===== src/rtl/linear_layer_backprop.sv =====
// rtl/linear_layer_backprop.sv - sequential W^T*g backward engine for one linear layer
// One MAC per cycle walks o fastest, i slowest; grad_out only moves on the completing edge.
module linear_layer_backprop #(
  parameter int WIDTH = 16,
  parameter int NIN = 4,
  parameter int NOUT = 4,
  parameter logic [WIDTH*NIN*NOUT-1:0] WEIGHTS_MATRIX_FLAT = '0
) (
  input  logic                                  clk,
  input  logic                                  rst,
  input  logic signed [0:NOUT-1][WIDTH-1:0]     grad_in,
  input  logic                                  in_valid,
  output logic                                  in_ready,
  output logic signed [0:NIN-1][WIDTH-1:0]      grad_out,
  output logic                                  out_valid,
  input  logic                                  out_ready
);

  localparam int ACCW = 2*WIDTH + $clog2(NOUT) + 1;
  localparam int IW = (NIN > 1) ? $clog2(NIN) : 1;
  localparam int OW = (NOUT > 1) ? $clog2(NOUT) : 1;

  typedef enum logic [1:0] {S_IDLE, S_COMPUTE, S_DONE} state_t;

  state_t                      r_state;
  state_t                      w_state_next;
  logic [0:NOUT-1][WIDTH-1:0]  r_g;
  logic signed [ACCW-1:0]      r_acc;
  logic [IW-1:0]               r_i;
  logic [OW-1:0]               r_o;
  logic [0:NIN-1][WIDTH-1:0]   r_res;
  logic [0:NIN-1][WIDTH-1:0]   r_grad_out;

  logic [WIDTH-1:0]            w_wmat [NOUT][NIN];
  logic signed [WIDTH-1:0]     w_weight;
  logic signed [WIDTH-1:0]     w_gval;
  logic signed [2*WIDTH-1:0]   w_prod;
  logic signed [ACCW-1:0]      w_sum;
  logic                        w_last_o;
  logic                        w_last_i;
  logic [0:NIN-1][WIDTH-1:0]   w_res_next;

  for (genvar go = 0; go < NOUT; go++) begin : g_row
    for (genvar gi = 0; gi < NIN; gi++) begin : g_col
      assign w_wmat[go][gi] = WEIGHTS_MATRIX_FLAT[WIDTH*(go*NIN+gi) +: WIDTH];
    end
  end

  always_comb begin
    w_weight   = $signed(w_wmat[r_o][r_i]);
    w_gval     = $signed(r_g[r_o]);
    w_prod     = (2*WIDTH)'(w_weight) * (2*WIDTH)'(w_gval);
    w_sum      = r_acc + ACCW'(w_prod);
    w_last_o   = (r_o == OW'(NOUT-1));
    w_last_i   = (r_i == IW'(NIN-1));
    // Result buffer as it will look after this edge, so the final copy includes the last term.
    w_res_next = r_res;
    w_res_next[r_i] = w_sum[WIDTH-1:0];
  end

  always_comb begin
    w_state_next = r_state;
    in_ready     = 1'b0;
    out_valid    = 1'b0;
    case (r_state)
      S_IDLE: begin
        in_ready = 1'b1;
        if (in_valid) w_state_next = S_COMPUTE;
      end
      S_COMPUTE: begin
        if (w_last_o && w_last_i) w_state_next = S_DONE;
      end
      S_DONE: begin
        out_valid = 1'b1;
        if (out_ready) w_state_next = S_IDLE;
      end
      default: w_state_next = S_IDLE;
    endcase
  end

  always_ff @(posedge clk) begin
    if (rst) r_state <= S_IDLE;
    else     r_state <= w_state_next;
  end

  always_ff @(posedge clk) begin
    if (rst) begin
      r_g        <= '0;
      r_acc      <= '0;
      r_i        <= '0;
      r_o        <= '0;
      r_res      <= '0;
      r_grad_out <= '0;
    end else begin
      case (r_state)
        S_IDLE: begin
          if (in_valid) begin
            r_g   <= grad_in;
            r_acc <= '0;
            r_i   <= '0;
            r_o   <= '0;
          end
        end
        S_COMPUTE: begin
          if (w_last_o) begin
            r_res <= w_res_next;
            r_acc <= '0;
            r_o   <= '0;
            if (w_last_i) begin
              r_i        <= '0;
              r_grad_out <= w_res_next;
            end else begin
              r_i <= r_i + IW'(1);
            end
          end else begin
            r_acc <= w_sum;
            r_o   <= r_o + OW'(1);
          end
        end
        default: ;
      endcase
    end
  end

  assign grad_out = r_grad_out;

endmodule


===== config.mk =====
export PLATFORM = ihp-sg13g2
export DESIGN_NAME = linear_layer_backprop
export DESIGN_NICKNAME = d
export VERILOG_FILES = /design/src/rtl/linear_layer_backprop.sv
export SDC_FILE = /design/constraint.sdc
export NUM_CORES = 1
export LEC_CHECK = 0
export BUFFER_PORTS_ARGS = -buffer_cell sg13g2_buf_4
export CORE_ASPECT_RATIO = 0.75
export CORE_MARGIN = 20
export CORE_UTILIZATION = 53
export CTS_CLUSTER_DIAMETER = 100
export DETAILED_ROUTE_END_ITERATION = 8
export PLACE_DENSITY = 0.83
export SLEW_MARGIN = 20
export SYNTH_ARGS = -nofsm -noshare
export SYNTH_HDL_FRONTEND = slang
export SYNTH_SLANG_ARGS = --single-unit

===== constraint.sdc =====
create_clock -name clk -period 1.2 [get_ports clk]
set_input_delay 0.3 -clock clk [delete_from_list [all_inputs] [get_ports clk]]
set_output_delay 0.3 -clock clk [all_outputs]
set_load 0.05 [all_outputs]

Word level (Yosys, flattened, before mapping)
Index checks and enable logic that the tools add are counted.
{"block": "totals", "regBits": 233, "latch_bits": 0, "mem_bits_rw": 0, "romBits": 0, "inputBits": 68, "output_inout_bits": 66, "n_memories": 0}
{"block": "op_classes", "add_sub_neg": 3, "mul": 1, "n_div": 0, "order_cmp": 3, "eq_ne": 8, "n_shift": 0, "mux": 27, "bitwise": 2, "n_reduce_logical": 10}
{"cell": "binary-select mux 64 bit (select 2 bit)", "n": 1}
{"cell": "2-to-1 mux 64 bit", "n": 2}
{"cell": "2-to-1 mux 16 bit", "n": 5}
{"cell": "2-to-1 mux 35 bit", "n": 2}
{"cell": "one-hot mux 35 bit (2 select lines)", "n": 1}
{"cell": "binary-select mux 16 bit (select 2 bit)", "n": 2}
{"cell": "bitwise mux 64 bit", "n": 1}
{"cell": "adder 35 x 32 -> 35 bit", "n": 1}
{"cell": "demux 16 bit (select 2 bit)", "n": 1}
{"cell": "multiplier 16 x 16 -> 32 bit", "n": 1}
{"cell": "2-to-1 mux 2 bit", "n": 7}
{"cell": "AND reduction 3 bit", "n": 3}
{"cell": "inequality test 2 bit (second input constant)", "n": 4}
{"cell": "one-hot mux 2 bit (2 select lines)", "n": 2}
{"cell": "equality test 2 bit (second input constant)", "n": 3}
{"cell": ">= comparator 3 bit (second input constant)", "n": 2}
{"cell": "NOT 2 -> 3 bit", "n": 2}
{"cell": "one-hot mux 2 bit (3 select lines)", "n": 1}
{"cell": "AND reduction 2 bit", "n": 3}
{"cell": "adder 2 x 1 -> 2 bit (second input constant)", "n": 2}
{"cell": "less-than comparator 3 x 1 -> 1 bit (second input constant)", "n": 1}
{"cell": "equality test 2 x 1 -> 1 bit (second input constant)", "n": 1}
{"cell": "logical AND 1 bit", "n": 2}
{"cell": "logical NOT 2 bit", "n": 1}
{"cell": "other kinds (2)", "n": 3}

Depth between registers and ports, before layout
Gate-level depths: netlist of run 1.
{"block": "logic_depth", "ltp_word": 11, "mapped_depth": 6}

Worst setup path after synthesis of run 1
No wires, ideal clock.
{"block": "synth_path", "kind": "reg-to-reg", "from": "register r_state[1]", "to": "register r_state[1]", "t_arrival_ns": 0.916, "required_time_ns": 1.074, "setup_slack_ns": 0.159, "path_stages_with_launch": 5, "path_cell_list": "dfrbpq_1 > buf_1 > nor2b_1 > nand2b_1 > a21oi_1"}
{"block": "synth_between", "elab_chain_len": 3}
{"element": "start, declared", "line": "25", "source": "state_t r_state;"}
{"element": "start signal, assigned", "line": "83", "source": "else r_state <= w_state_next;"}
{"element": "equality test 2 x 1 -> 1 bit, or another cell as far along", "line": "65", "source": "case (r_state)"}
{"element": "inequality test 2 bit (no line)"}
{"element": "AND reduction 3 bit (no line)"}
Parallel ways exist; a longest one is shown, timed or not.
A chain may end at the register's enable or synchronous reset.

Worst setup path after layout of run 1
{"block": "layout_path", "from": "register r_o[1]", "to": "register r_res[54] (netlist name)"}
{"block": "layout_between", "elab_chain_len": 10}
{"element": "start, declared", "line": "30", "source": "logic [OW-1:0] r_o;"}
{"element": "start signal, assigned", "line": "117", "source": "r_o <= r_o + OW'(1);"}
{"element": "NOT 2 -> 3 bit (implied by the code)", "line": "50, 51"}
{"element": "binary-select mux 64 bit (select 2 bit)", "line": "50", "source": "w_weight = $signed(w_wmat[r_o][r_i]);"}
{"element": "2-to-1 mux 64 bit (implied by the code) (2 in a row)", "line": "50"}
{"element": "binary-select mux 16 bit (select 2 bit)", "line": "50"}
{"element": "2-to-1 mux 16 bit (implied by the code) (2 in a row)", "line": "50"}
{"element": "multiplier 16 x 16 -> 32 bit", "line": "52", "source": "w_prod = (2*WIDTH)'(w_weight) * (2*WIDTH)'(w_gval);"}
{"element": "adder 35 x 32 -> 35 bit", "line": "53", "source": "w_sum = r_acc + ACCW'(w_prod);"}
{"element": "bitwise mux 64 bit", "line": "58", "source": "w_res_next[r_i] = w_sum[WIDTH-1:0];"}
{"element": "end signal, assigned", "line": "106", "source": "r_res <= w_res_next;"}
{"element": "end, declared", "line": "31", "source": "logic [0:NIN-1][WIDTH-1:0] r_res;"}
Parallel ways exist; a longest one is shown, timed or not. The select of a mux whose other input is x is not followed.

==> metrics, run 1 <==
max-fanout violation count=1; Critical Path AT=approximately 1400 ps; H-tree Lvls=5; antenna cells=0; nets@finish=792; # IOs=134; largest net degree at the start of global routing=17; Avg Cell Area, Syn=20.59 um^2; Yosys warnings=1; Combinational Power Share=1.5%; Slew headroom=91.02%; ys flop type=dfrbpq_1; row count=29; crit path launch type=flop; CTS Buffer Depth=3; first-pass GRT wire length=25.39 mm; TritonCTS clock tree=done; Die Ht=155.4 um; max frequency=887.6 MHz; area grow syn2layout=38.07%; Inst Count DP=669; FF-to-FF path depth=6; post-synth top area share=61.97%; chip width=about 190 um; initial antenna violation count=0; non-filler cells, final=731; # Taps=0; status=finished, violations left; Critical Path RT=around 1500 ps; Internal Pwr Total=roughly 9400 uW; Fin Hold WS=between 150 and 200 ps; worst-margin pin slew=225.2 ps; TritonCTS Buffers=49; Via Count=3602; setup violators final=0; DR WL Metal4=201 um; sequential fraction of design power=48.6%; Metal3 Wirelength=about 6.7 mm; synth unique cells=26; synth top area cells=dfrbpq_1 62%, mux2_1 10%, nor2b_1 5.5%, nor2_1 3.7%, nor3_1 3.5%; mapped cell area=9408 um^2; grt total ovfl=0; Global Route Usage Sum=7.427%; Synth area leader=dfrbpq_1; design area=12990 um^2; #FFs+latches synth=119; leakage power=0.3512 uW; WL Metal2=between 9 and 10 mm; DRC Markers=0; vias in the first global route=roughly 3900; Power Dens Cells=852.8 nW/um^2; GPL Wtd Cong=0.5134; Area after DPL=approximately 11000 um^2; worst skew pair latency=370 ps; die area=about 30000 um^2; Sw Share=15.26%; failing checks=max-fanout violations; most frequent cells after synthesis=119 x dfrbpq_1, 57 x nor2b_1, 53 x mux2_1, 49 x inv_1, 48 x nor2_1; drt first pass iters=4; top-count cell post-synth=dfrbpq_1; Fin. Hold Viols=0; Tcrit/Tclk final=93.88%; post-synthesis cell count=around 460; clock skew=between 10 and 15 ps; sequential area share after synthesis=61.97%; Design Power=around 11000 uW; P_sw=about 1700 uW; core area=between 15000 and 20000 um^2; HP Class=input port to flop; Worst-path clk slew=approximately 20 ps; Routed WL=16.06 mm; HPWL Detailed=11.27 mm; VDD IR max=between 10 and 15 mV; WL/cell=21.96 um; ratio of cells with drive above 1 in the final layout=21.20%; clock power share=49.9%; input/output buffers=69; Worst Setup End Kind=flop; CP max FO=7; WS Path Type=flop to flop; Max-Cap Viols=0; final slew viol count=0; Final ANT Viol Nets=0; root buf cell=buf_8; Iter 0 DRT Violations=183; post-route minimum period=1127 ps; Final Util=about 77%; clk sinks=119; Vias/cell=4.927; WHS Path Cells=3; Initial Util=55.87%
==> metal layers <==
metal   vias up  GRT usage (%)  part of all wire [%]
Metal2     1566          19.08                    57
Metal4        0        0.08903                   1.3
Metal1     1991              -                     -
Metal5        -              0                     0
Metal3       45          11.37                    42
==> worst paths after layout <==
check / slack (ps) / end / startpoint
setup / recovery: 70 / r_res[54]$_SDFFE_PP0P_ / r_o[1]$_SDFFE_PP0P_
hold / removal: 160 / r_state[1]$_SDFFE_PP0P_ / out_ready
setup reg to reg: 70 / r_res[54]$_SDFFE_PP0P_ / r_o[1]$_SDFFE_PP0P_
hold reg to reg: 280 / r_res[44]$_SDFFE_PP0P_ / r_res[44]$_SDFFE_PP0P_
==> layout make-up <==
class | count | area [um^2]
timing repair buffer | 134 | 1617
multi-input combinational | 252 | 2856
sequential | 119 | 5833
tie | 119 | 863.7
clock buffer | 49 | 1504
clock inverter | 9 | 48.99
fill | 646 | 3848
inverter | 49 | 266.7
==> cell usage in the layout, fill, tap and decap left out, types with 2 or more instances in the layout <==
cell	count
tiehi	119
dfrbpq_1	117
buf_4	73
inv_1	58
nor2b_1	56
mux2_1	53
nor2_1	48
buf_1	46
buf_8	39
nor3_1	36
buf_16	16
and3_1	15
nor3_2	13
buf_2	9
nand2b_1	5
o21ai_1	5
a21oi_1	4
nand2_1	3
nand3_1	2
nor4_1	2
and2_1	2
dfrbpq_2	2
==> stage by stage <==
stage	setup slack, ps	TNS (ps)
5_1_grt	-2.981	-2.981
6_report	73.40	0
2_1_floorplan	158.8	0
4_1_cts	30.28	0
3_3_place_gp	89.05	0
3_5_place_dp	19.80	0
==> flip-flops by register name (all words and copies together) (netlist names) <==
name,count
grad_out,64
r_state,2
r_o,2
r_res,48
r_acc,1
r_i,2
==> power by group through the flow <==
stage / clock network (uW) / registers, uW / logic, uW
4_1_cts: 5570 / 5390 / 151
2_1_floorplan: 0 / 5430 / 113
5_1_grt: 5820 / 5390 / 182
3_3_place_gp: 0 / 5430 / 143
6_report: 5530 / 5390 / 162
3_5_place_dp: 0 / 5430 / 149
==> logic make-up (layout without fill, tap and decap cells) <==
group                  after synthesis  after routing  synth area share [%]
AOI/OAI and AO/OA                   10             10                0.9832
other                                1            119               0.07715
and+or+nand+nor                    189            189                 19.07
DFF                                119            119                 61.97
buffers and inverters               85            241                 7.676
muxes                               53             53                 10.22
==> what timing repair did <==
| action | CTS | global route |
|---|---|---|
| hold endpoints to repair | 0 | 0 |
| hold buffers | 0 | 0 |
| setup endpoints to repair | 0 | 62 |
| setup buffers | 0 | 4 |
| resized for setup | 0 | 9 |
==> worst max-delay path, cell delays in order, from the launching register on <==
cell	delay (ps)
dfrbpq_1	190
buf_1	160
nand2b_1	150
nor4_2	190
buf_2	150
buf_1	130
nor3_2	50
(Power assumes the default switching activity.)
==> inputs of run 2 (changes only) <==
==> constraint.sdc (replaced) <==
create_clock -name clk -period 1.2 [get_ports clk]
set_input_delay 0.12 -clock clk [delete_from_list [all_inputs] [get_ports clk]]
set_output_delay 0.12 -clock clk [all_outputs]
set_load 0.05 [all_outputs]
==> metrics, run 2 (synthesis gave the netlist of run 1 again) <==
chip width=193.8 um (unchanged); Max-Cap Viols=0 (unchanged); setup TNS=0 ps (unchanged); clock skew=6.241 ps (-7.617 ps); ratio of cells with drive above 1 in the final layout=20.39% (-0.82 points); initial antenna violation count=0 (unchanged); # IOs=134 (unchanged); die area=30120 um^2 (unchanged); final slew viol count=0 (unchanged); failing checks=max-fanout violations; leakage power=0.3487 uW (-0.70%); footprint of the multi-input gates=2849 um^2 (-0.25%); drt first pass iters=4 (unchanged); most frequent cells in the layout=119 x dfrbpq_1, 119 x tiehi, 73 x buf_4; Die Ht=155.4 um (unchanged); layout filler cell count=675 (+4.5%); max-fanout violation count=1 (unchanged); Reg area=5830 um^2 (about the same); Tcrit/Tclk final=93.93% (about the same); WS Path Type=flop to flop; TritonCTS clock tree=done; Critical Path AT=1370 ps (about the same); GPL Wtd Cong=0.5154 (+0.39%); Initial Util=55.87% (unchanged); Inst Count DP=664 (-0.75%); antenna cells=0 (unchanged); area grow syn2layout=37.61%; non-filler cells, final=726 (-0.68%); Routed WL=15.55 mm (-3.2%); Global Route Usage Sum=7.391% (-0.036 points); root buf cell=buf_8; HPWL Detailed=11.03 mm (-2.1%); nets@finish=787 (-0.63%); Iter 0 DRT Violations=126 (-31%); first-pass GRT wire length=25.55 mm (+0.59%); crit path launch type=flop; Fin. Hold Viols=0 (unchanged); Worst Setup End Kind=flop; max frequency=887.2 MHz (about the same); vias in the first global route=3915 (+0.28%); status=finished, violations left; post-route minimum period=1127 ps (+0.5648 ps); DRC Markers=0 (unchanged); worst skew pair latency=360 ps (about the same); max FFs per register=64 (unchanged); # Taps=0 (unchanged); row count=29 (unchanged); Power Dens Cells=852.8 nW/um^2 (about the same); CTS Buffer Depth=3 (unchanged); TritonCTS Buffers=49 (unchanged); largest net degree at the start of global routing=17 (unchanged); Final ANT Viol Nets=0 (unchanged); input/output buffers=69 (unchanged); grt total ovfl=0 (unchanged); Slew headroom=91.41% (+0.39 points); Worst-path clk slew=20 ps (about the same); clk sinks=119 (unchanged); H-tree Lvls=5 (unchanged); Vias/cell=4.875 (-1.1%); RSZ-0062 raised after global routing=false; VDD IR max=7.302 mV (-27%); worst-margin pin slew=215.5 ps (-9.691 ps); Critical Path RT=1450 ps (about the same); Via Count=3539 (-1.7%); core area=16840 um^2 (unchanged); HP Class=input port to flop; WL/cell=21.42 um (-2.5%); setup violators final=0 (unchanged); CP max FO=8 (+1)
==> run 2: repair_timing <==
item                                    in CTS  in global routing
hold endpoints to repair                     1                  0
gates resized for setup                      0                  2
hold buffers                                 1                  0
endpoints found under the setup margin       0                 45
setup buffers                                0                  3
==> run 2: layer usage <==
layer | track usage [%] | wire length [um] | vias up
Metal5 | 0 | 0 | -
Metal4 | 0 | 168 | 0
Metal3 | 10.86 | 6364 | 33
Metal2 | 19.65 | 9016 | 1537
Metal1 | - | - | 1969
==> run 2: worst max-delay path, stage by stage (launching register included) <==
cell      delay, ps
dfrbpq_1        230
nand2b_1        130
buf_2           140
or3_1           220
buf_4           120
buf_4            90
and3_1           90
==> run 2: final cells by class <==
cell class,count,share of cell area (%)
clock inverters,9,0.3784
inverters,49,2.060
multi-input cells,252,22.00
flip-flops and latches,119,45.03
tie cells,119,6.671
clock buffers,49,11.62
repair buffers,129,12.24
==> run 2: final timing paths <==
kind	from	to	slack (ps)	cells after the start
setup / recovery	r_state[0]$_SDFFE_PP0P_	grad_out[12]$_SDFFE_PP0P_	70	6
hold reg to reg	r_res[32]$_SDFFE_PP0P_	r_res[32]$_SDFFE_PP0P_	280	2
hold / removal	in_valid	r_acc[15]$_SDFFE_PP0P_	50	4
setup reg to reg	r_state[0]$_SDFFE_PP0P_	grad_out[12]$_SDFFE_PP0P_	70	6
==> run 2: through the flow <==
step	setup slack (ps)	cell area [um^2]	total power, uW	hold slack (ps)	utilization (%)
after floorplan	158.8	10260	5539	257.3	-
after global placement	18.60	11350	5569	268.7	67.41
after detailed placement	20.89	11350	5573	269.1	67.41
after global routing	0.8891	12950	11330	37.04	76.89
after CTS	8.367	12920	11080	41.90	76.73
final	72.84	12950	11040	48.52	76.89
==> run 2: report_power, final <==
| part | switching, uW | internal, uW | total [uW] |
|---|---|---|---|
| registers | 5.20 | 5380 | 5390 |
| logic | 119 | 38.3 | 158 |
| clock network | 1530 | 3960 | 5490 |
| total | 1660 | 9380 | 11000 |
==> inputs of run 3 (changes only) <==
--- a/config.mk
+++ b/config.mk
@@ -8,10 +8,10 @@
 export BUFFER_PORTS_ARGS = -buffer_cell sg13g2_buf_4
 export CORE_ASPECT_RATIO = 0.75
 export CORE_MARGIN = 20
-export CORE_UTILIZATION = 53
-export CTS_CLUSTER_DIAMETER = 100
+export CORE_UTILIZATION = 57
+export CTS_CLUSTER_DIAMETER = 150
 export DETAILED_ROUTE_END_ITERATION = 8
-export PLACE_DENSITY = 0.83
+export PLACE_DENSITY = 0.88
 export SLEW_MARGIN = 20
 export SYNTH_ARGS = -nofsm -noshare
 export SYNTH_HDL_FRONTEND = slang
==> constraint.sdc (replaced) <==
create_clock -name clk -period 1.4 [get_ports clk]
set_input_delay 0.14 -clock clk [delete_from_list [all_inputs] [get_ports clk]]
set_output_delay 0.14 -clock clk [all_outputs]
set_load 0.05 [all_outputs]
==> metrics, run 3 (synthesis gave the netlist of run 1 again) <==
HPWL Detailed=10.92 mm (-0.99%); max FFs per register=64 (unchanged); nets@finish=776 (-1.4%); core area=15650 um^2 (-7.1%); drt first pass iters=4 (unchanged); Hold Buf Count CTS=1 (unchanged); # Taps=0 (unchanged); HP Class=input port to flop; clock skew=8.270 ps (+2.029 ps); Slew headroom=90.54% (-0.87 points); Max stage delay on crit path=250 ps (+20 ps); die area=28490 um^2 (-5.4%); clk sinks=119 (unchanged); crit path launch type=flop; DRC Markers=0 (unchanged); VDD IR max=19.94 mV (+170%); area grow syn2layout=36.12%; largest net degree at the start of global routing=17 (unchanged); worst path cell trace=nand2_1 > nor3_2 > buf_8 > buf_2 > buf_2 > mux2_1; setup violators final=0 (unchanged); RSZ-0062 raised after global routing=false; max-fanout violation count=1 (unchanged); Fin. Hold Viols=0 (unchanged); ratio of cells with drive above 1 in the final layout=19.58% (-0.81 points); grt total ovfl=0 (unchanged); CTS Buffer Depth=3 (unchanged); Final ANT Viol Nets=0 (unchanged); # IOs=134 (unchanged); Routed WL=15.10 mm (-2.9%); most frequent cells in the layout=119 x dfrbpq_1, 119 x tiehi, 70 x buf_4; critical-path cell with the highest stage delay=dfrbpq_1; GPL Wtd Cong=0.5190 (+0.70%); failing checks=max-fanout violations; leakage power=0.2861 uW (-18%); vias in the first global route=3865 (-1.3%); Critical Path RT=1640 ps (+190 ps); dpl ws=173.9 ps (+153.0 ps); Iter 0 DRT Violations=161 (+28%); Die Ht=151.3 um (-2.7%); Via Count=3515 (-0.68%); Max-Cap Viols=0 (unchanged); final slew viol count=0 (unchanged); TritonCTS clock tree=done; input/output buffers=69 (unchanged); Setup Fix Bufs, Post-CTS=0 (unchanged); Buf+Inv Stages, Crit Path=3 (unchanged); critical path's top delay family=buffers and inverters; Global Route Usage Sum=7.488% (+0.097 points); status=finished, violations left; Critical Path AT=1470 ps (+100 ps); crit-path most repeated cell=buf_2; TritonCTS Buffers=49 (unchanged); root buf cell=buf_8; Power Dens Cells=739.4 nW/um^2 (-13%); Fin Hold WS=58.28 ps (+9.766 ps); CP max FO=8 (unchanged); row count=28 (-3.4%); initial antenna violation count=0 (unchanged); Vias/cell=4.916 (+0.85%); worst skew pair latency=360 ps (about the same); Area after DPL=11240 um^2 (-1.0%); Worst Setup End Kind=flop; post-route setup slack=168.5 ps (+95.66 ps); WL/cell=21.12 um (-1.4%); CTS resizes=0 (unchanged); H-tree Lvls=5 (unchanged); setup TNS=0 ps (unchanged); Initial Util=60.12% (+4.3 points); Tcrit/Tclk final=87.96% (-6.0 points); design area=12810 um^2 (-1.1%); Worst-path clk slew=20 ps (about the same); max frequency=812.0 MHz (-8.5%); antenna cells=0 (unchanged); first-pass GRT wire length=25.08 mm (-1.8%); worst-margin pin slew=237.2 ps (+21.72 ps); chip width=188.3 um (-2.8%); post-route minimum period=1232 ps (+104.3 ps); WS Path Type=flop to flop
-- run 3: cell count changes in the layout (fill, tap and decap cells not counted), sizes merged --
cell,change
buf,-11
-- run 3: metrics by stage --
stage | utilization (%) | total power, uW | cells
2_1_floorplan | - | 4748 | 575
3_3_place_gp | 71.81 | 4765 | 656
3_5_place_dp | 71.81 | 4769 | 656
4_1_cts | 81.84 | 9497 | 715
5_1_grt | 81.84 | 9708 | 715
6_report | 81.84 | 9468 | 715
-- run 3: report_power, final --
group          internal (uW)  switching (uW)  total (uW)
clock network           3400            1330        4720
registers               4610            4.26        4620
logic                   26.4             101         127
total                   8040            1430        9470
-- run 3: worst paths after layout --
check / depth (start not counted) / endpoint / slack (ps) / startpoint
worst max register to register: 6 / grad_out[29]$_SDFFE_PP0P_ / 170 / r_o[0]$_SDFFE_PP0P_
worst max-delay path: 6 / grad_out[29]$_SDFFE_PP0P_ / 170 / r_o[0]$_SDFFE_PP0P_
worst min register to register: 1 / grad_out[9]$_SDFFE_PP0P_ / 280 / grad_out[9]$_SDFFE_PP0P_
worst min-delay path: 3 / grad_out[48]$_SDFFE_PP0P_ / 60 / rst
-- run 3: routing by layer --
layer	track usage (%)	up-vias	wire length, um	share of wire, %
Metal2	19.33	1532	8769	58
Metal5	0	-	32	0.21
Metal4	0	3	79	0.52
Metal3	11.48	23	6218	41
Metal1	-	1957	-	-
-- run 3: layout make-up --
class	count	area, um^2
Multi-Input combinational cell	252	2849
Clock inverter	9	48.99
Clock buffer	49	1504
Fill cell	561	2841
Sequential cell	119	5830
Timing Repair Buffer	118	1444
Inverter	49	266.7
Tie cell	119	863.7
-- run 3: tightest hold or removal path: stages --
cell and delay [ps]:
buf_4 80, nor2b_1 40, mux2_1 110
